### config.mk
export PLATFORM = ihp-sg13g2
export DESIGN_NAME = loop_addr_gen
export DESIGN_NICKNAME = d
export VERILOG_FILES = /design/src/rtl/loop_addr_gen_pkg.sv /design/src/rtl/loop_addr_gen_regfile.sv /design/src/rtl/loop_addr_gen.sv
export SDC_FILE = /design/constraint.sdc
export NUM_CORES = 2
export LEC_CHECK = 0
export CORE_UTILIZATION = 62
export CTS_CLUSTER_SIZE = 5
export DETAILED_ROUTE_END_ITERATION = 10
export DONT_BUFFER_PORTS = 1
export PLACE_DENSITY = 0.82
export SLEW_MARGIN = 40
export SYNTH_ARGS = -nofsm -noshare
export SYNTH_HDL_FRONTEND = slang
export SYNTH_SLANG_ARGS = --single-unit
### constraint.sdc
create_clock -name clk -period 10.5 [get_ports clk]
set_input_delay 2.1 -clock clk [delete_from_list [all_inputs] [get_ports clk]]
set_output_delay 2.1 -clock clk [all_outputs]
set_load 0.005 [all_outputs]
### src/rtl/loop_addr_gen_pkg.sv
// Shared defaults and FSM encoding for the strided loop address walker.
package loop_addr_gen_pkg;

  localparam int LOOP_ID_W_DEF = 5;
  localparam int ADDR_W_DEF    = 32;

  typedef enum logic [1:0] {
    ST_IDLE  = 2'd0,
    ST_WALK  = 2'd1,
    ST_DRAIN = 2'd2
  } state_t;

endpackage

### src/rtl/loop_addr_gen_regfile.sv
// Per-loop stride and saved-address storage: one write port each, shared async read index.
module loop_addr_gen_regfile
  import loop_addr_gen_pkg::*;
#(
  parameter int LOOP_ID_W = LOOP_ID_W_DEF,
  parameter int ADDR_W    = ADDR_W_DEF,
  parameter int NUM_LOOPS = 1 << LOOP_ID_W
) (
  input  logic                 clk,
  input  logic                 stride_we,
  input  logic [LOOP_ID_W-1:0] stride_wid,
  input  logic [ADDR_W-1:0]    stride_wdata,
  input  logic                 saved_we,
  input  logic [LOOP_ID_W-1:0] saved_wid,
  input  logic [ADDR_W-1:0]    saved_wdata,
  input  logic [LOOP_ID_W-1:0] rd_id,
  output logic [ADDR_W-1:0]    stride_rdata,
  output logic [ADDR_W-1:0]    saved_rdata
);

  logic [ADDR_W-1:0] stride_mem [NUM_LOOPS];
  logic [ADDR_W-1:0] saved_mem  [NUM_LOOPS];

  // Storage only; contents are meaningful once written, so no reset.
  always_ff @(posedge clk) begin
    if (stride_we) stride_mem[stride_wid] <= stride_wdata;
  end

  always_ff @(posedge clk) begin
    if (saved_we) saved_mem[saved_wid] <= saved_wdata;
  end

  assign stride_rdata = stride_mem[rd_id];
  assign saved_rdata  = saved_mem[rd_id];

endmodule

### src/rtl/loop_addr_gen.sv
// Strided address walker: turns controller loop events into one address per innermost
// iteration on a valid/ready output, stalling the controller while the output is blocked.
module loop_addr_gen
  import loop_addr_gen_pkg::*;
#(
  parameter int LOOP_ID_W = LOOP_ID_W_DEF,
  parameter int ADDR_W    = ADDR_W_DEF,
  parameter int NUM_LOOPS = 1 << LOOP_ID_W
) (
  input  logic                 clk,
  input  logic                 reset,
  input  logic                 start,
  input  logic [ADDR_W-1:0]    base_addr,
  input  logic [LOOP_ID_W-1:0] cfg_inner_loop_id,
  input  logic                 cfg_addr_stride_v,
  input  logic [ADDR_W-1:0]    cfg_addr_stride,
  input  logic [LOOP_ID_W-1:0] cfg_addr_stride_loop_id,
  input  logic [LOOP_ID_W-1:0] loop_index,
  input  logic                 loop_index_valid,
  input  logic                 loop_last_iter,
  input  logic                 loop_enter,
  input  logic                 ctrl_done,
  output logic                 stall,
  output logic [ADDR_W-1:0]    addr_out,
  output logic                 addr_out_valid,
  input  logic                 addr_out_ready,
  output logic                 done
);

  state_t                   state;
  logic [ADDR_W-1:0]        cur_addr;
  logic [LOOP_ID_W-1:0]     inner_id;
  logic [ADDR_W-1:0]        stride_raw;
  logic signed [ADDR_W-1:0] stride_rd;
  logic [ADDR_W-1:0]        saved_rd;
  logic [ADDR_W-1:0]        rewind_addr;
  logic                     take;
  logic                     do_save;
  logic                     do_step;
  logic                     do_rewind;
  logic                     do_emit;

  // Modulo-2^ADDR_W add of a two's complement stride.
  function automatic logic [ADDR_W-1:0] wrap_add(input logic [ADDR_W-1:0]        a,
                                                 input logic signed [ADDR_W-1:0] s);
    return a + $unsigned(s);
  endfunction

  assign stall     = addr_out_valid & ~addr_out_ready;
  assign stride_rd = $signed(stride_raw);

  // An event is consumed once: only in WALK, only when not stalled, and never under start.
  assign take      = (state == ST_WALK) & ~stall & ~start;
  assign do_save   = take & loop_enter;
  assign do_step   = take & loop_index_valid & ~loop_last_iter;
  assign do_rewind = take & loop_index_valid & loop_last_iter;
  assign do_emit   = take & loop_index_valid & (loop_index == inner_id);

  // Enter and last-iteration together: the rewind target is the value being saved this cycle.
  assign rewind_addr = loop_enter ? cur_addr : saved_rd;

  loop_addr_gen_regfile #(
    .LOOP_ID_W (LOOP_ID_W),
    .ADDR_W    (ADDR_W),
    .NUM_LOOPS (NUM_LOOPS)
  ) u_regfile (
    .clk          (clk),
    .stride_we    (cfg_addr_stride_v),
    .stride_wid   (cfg_addr_stride_loop_id),
    .stride_wdata (cfg_addr_stride),
    .saved_we     (do_save),
    .saved_wid    (loop_index),
    .saved_wdata  (cur_addr),
    .rd_id        (loop_index),
    .stride_rdata (stride_raw),
    .saved_rdata  (saved_rd)
  );

  always_ff @(posedge clk or posedge reset) begin
    if (reset) begin
      state          <= ST_IDLE;
      cur_addr       <= '0;
      inner_id       <= '0;
      addr_out       <= '0;
      addr_out_valid <= 1'b0;
      done           <= 1'b0;
    end else begin
      done <= 1'b0;
      if (start) begin
        cur_addr       <= base_addr;
        inner_id       <= cfg_inner_loop_id;
        addr_out_valid <= 1'b0;
        state          <= ST_WALK;
      end else begin
        if (do_step) begin
          cur_addr <= wrap_add(cur_addr, stride_rd);
        end else if (do_rewind) begin
          cur_addr <= rewind_addr;
        end

        if (do_emit) begin
          addr_out       <= cur_addr;
          addr_out_valid <= 1'b1;
        end else if (addr_out_valid && addr_out_ready) begin
          addr_out_valid <= 1'b0;
        end

        // DRAIN waits for the last address to be taken before signalling completion.
        case (state)
          ST_IDLE: ;
          ST_WALK: begin
            if (ctrl_done) state <= ST_DRAIN;
          end
          ST_DRAIN: begin
            if (!addr_out_valid) begin
              state <= ST_IDLE;
              done  <= 1'b1;
            end
          end
          default: state <= ST_IDLE;
        endcase
      end
    end
  end

endmodule

==> results.md <==
* Placed Cells at 9100
* Root buffer cell: buf_16
* Final std cells w/o fill at 9634
* Register bit count reported by yosys at 2121
* Worst hold path startpoint: u_regfile.saved_mem[7][12]
* Syn_area_per_cell at 25.3 µm²
* Leading cell types by total area after synthesis: dfrbpq_1 (58%), mux2_1 (20%), mux4_1 (8.3%), buf_1 (2.1%), o21ai_1 (2.0%)
* First-pass GRT wire length at 570 mm
* Pins over their fanout limit at 2
* Category of the most critical setup path: in2reg
* TritonCTS clock tree: built
* Skew-Pair Late Insertion Delay at 470 ps
* Cell type group with the largest total delay on the critical path: buffers and inverters
* Clk_skew at 15.9 ps
* Number of clock sinks at 2121
* Final worst path period need at 6370 ps
* Area growth, synth to finish at 20.3%
* Combinational share of power at 7.1%
* Max-slew headroom at the worst pin at 56.0%
* Most frequent CP cell: buf_1
* Largest driver fanout on the critical path at 165
* RSZ-0062 raised after global routing: no
* Maximum number of pins on one net before global-route repair at 166
* Number of buffers created by CTS at 506
* DR vias/cell at 6.78
* Hold violation count in the final report at 0
* Drt pass-1 iters at 5
* Peak clock frequency supported by timing at 157 MHz
* Gr usage total at 15.0%
* Die extent in y at 573 µm
* Number of global-route vias before repair at 67326
* Iter 0 DRT Violations at 4248
* Routed vias at 65328
* Prevailing post-synth register cell: dfrbpq_1
* Final max-slew violation count at 0
* Initial antenna violation count at 3
* Number of gates resized after cts at 0
* Layout cell share with drive strength beyond 1 at 5.78%
* Standard-cell rows at 142
* Post-CTS setup buffers at 0
* Port buffer count at 0
* Starting Density at 62.2%
* Yosys warns at 1
* Power density over the cells at 115 mW/mm²
* Hold buffers post-CTS at 0
* Cell internal pwr at 0.0207 W
* Number of max-cap violations at 0
* Slew at the pin with the worst max-slew slack at 1100 ps
* Cell variety after synth at 39
* Share of total power in sequential cells at 51.8%
* Clk pwr share at 41.2%
* Period Utilization, post-route at 60.6%
* Share of the synthesized area in the top cell type at 57.8%
* Number of nets with antenna violations after routing at 0
* Deepest clock path buffer count at 4
* Final Setup Violations at 0
* Sw Ratio at 16.8%
* Critical-path cell with the highest stage delay: buf_1
* Cell taking the most area after synthesis: dfrbpq_1
* Width of the die at 573 µm
* Arrival time of data at the critical path endpoint at 6710 ps
* Leak Pwr at 6420 nW
* Sequential cell area fraction in the yosys report at 57.8%
* Std-Cell Core Area at 0.289 mm²
* Violated checks: fanout limit
* Final #Nets at 9696
* Setup total negative slack at 0 ps
* Type of element capturing the critical path: register
* Post-DP HPWL at 277 mm
* N_taps at 0
* Start point of the critical path: loop_index[1]
* Full die area at 0.329 mm²
* Delay of the slowest cell on the worst path at 290 ps
* Origin of the critical flop-to-flop path: u_regfile.stride_mem[2][10]
* Setup crit start kind: primary input
* Grt total ovfl at 0
* Sequential standard cell area at 0.104 mm²
* Fill cell count at 10267
* Most common library cell in the layout ignoring fill and taps: dfrbpq_1
* Deepest level of the CTS H-tree at 6
* Maximum vdd drop at 0.00289 V
* Total Routed Length at 395 mm
* Most frequent cells in the layout: dfrbpq_1 (2121), tiehi (2048), mux2_1 (2012), buf_1 (778), buf_16 (529)
* Post-synthesis cell count at 7117
* Number of DRC violations after detailed routing at 0
* Average routed wire per standard cell at 41.0 µm
* Boundary Pins at 123
* Required arrival time at the worst endpoint at 10850 ps
* Result of the run: finished, violations left
* Switching power at 0.00419 W
* Type of the most critical hold path: reg2reg
* Combined area of all synthesized cells at 0.180 mm²
* Post-CTS clock slew at the launch and capture registers of the worst setup and hold paths at 20 ps
* Routability-driven placement congestion ratio at 0.473
* Buffers plus inverters on the worst setup path at 7
* Area taken by multi-input logic gates at 0.0675 mm²
-- cell families (layout without fill, tap and decap cells) --
kind of cell | count (synthesis) | after routing | synth area share, %
simple gates | 990 | 990 | 4.79
flops | 2121 | 2121 | 57.8
compound gates | 677 | 677 | 3.75
mux | 2404 | 2404 | 28.6
xor+xnor | 49 | 49 | 0.396
other cells | 1 | 2051 | 0.00404
buf+inv | 875 | 1342 | 4.62
-- stage by stage --
| step | cell area [µm²] | total power (W) | hold slack, ps | setup WS, ps | utilization (%) |
|---|---|---|---|---|---|
| after detailed placement | 192000 | 0.0146 | 276 | 3630 | 66.5 |
| after floorplan | 195000 | 0.0142 | 262 | 5510 | - |
| after CTS | 216000 | 0.0249 | 282 | 4310 | 74.9 |
| final | 216000 | 0.0249 | 282 | 4130 | 74.9 |
| after global placement | 192000 | 0.0145 | 270 | 3820 | 66.5 |
| after global routing | 216000 | 0.0254 | 291 | 3560 | 74.9 |
-- worst register-to-register path, stage by stage, from the launching register on --
cell      delay (ps)
dfrbpq_1         180
mux2_1           190
nand2_1           90
nand4_1          160
nor4_1           680
xnor2_1          220
nand3_1          190
nor3_1           150
nand3_1          230
a21oi_2          190
nor2b_2          130
a221oi_1         270
nand2b_2         170
a221oi_1          80
a22oi_1          180
a221oi_1         160
nor2_2           140
nor4_2            70
or4_1            200
-- routing by layer --
layer	wire (µm)	GRT usage, %
Metal4	20400	0.954
Metal5	624	0.0555
Metal3	168000	23.2
Metal2	206000	37.0
-- path summary, 6_finish.rpt --
kind                       cells after the start  slack, ps                    endpoint
min reg2reg                                    2        280  u_regfile.saved_mem[7][12]
max in group asynchronous                      7       6700                addr_out[11]
min                                            2        280  u_regfile.saved_mem[7][12]
max reg2reg                                   18       6670                cur_addr[31]
max                                           25       4130                cur_addr[31]
min in group asynchronous                      1       1890              addr_out_valid
-- synthesized netlist by cell type, types with 10 or more instances --
cell	n
nand3b_1	10
mux4_1	392
nor3_1	13
buf_8	42
mux2_1	2012
a21o_1	20
a221oi_1	26
buf_16	10
o21ai_1	387
nor4_2	13
xnor2_1	38
nand2b_1	29
xor2_1	11
inv_1	31
nor2_1	85
nand3_1	234
nand2_1	412
and4_1	14
dfrbpq_1	2121
a21oi_1	32
nor2b_1	36
buf_1	531
buf_2	174
buf_4	87
and2_1	17
nand4_1	95
a22oi_1	209
-- power by group through the flow --
stage | sequential (W) | clock, W | combinational, W
after global placement | 0.0129 | 0 | 0.00164
after floorplan | 0.0128 | 0 | 0.00145
after detailed placement | 0.0130 | 0 | 0.00169
after global routing | 0.0130 | 0.0105 | 0.00190
final | 0.0129 | 0.0103 | 0.00176
after CTS | 0.0129 | 0.0102 | 0.00173
-- flip-flops by register name, summed over array words and instances, names as in the netlist --
register,cells
state,2
u_regfile.stride_mem,1024
inner_id,5
addr_out,32
addr_out_valid,1
cur_addr,32
u_regfile.saved_mem,1024
done,1
-- layout make-up --
cell class | instances | area share, %
repair buffers | 780 | 2.63
clock inverters | 1 | 0.00252
inverters | 31 | 0.0780
tie cells | 2048 | 6.87
flip-flops and latches | 2121 | 48.1
diodes | 3 | 0.00755
clock buffers | 530 | 11.1
multi-input cells | 4120 | 31.2
(Power assumes the default switching activity.)
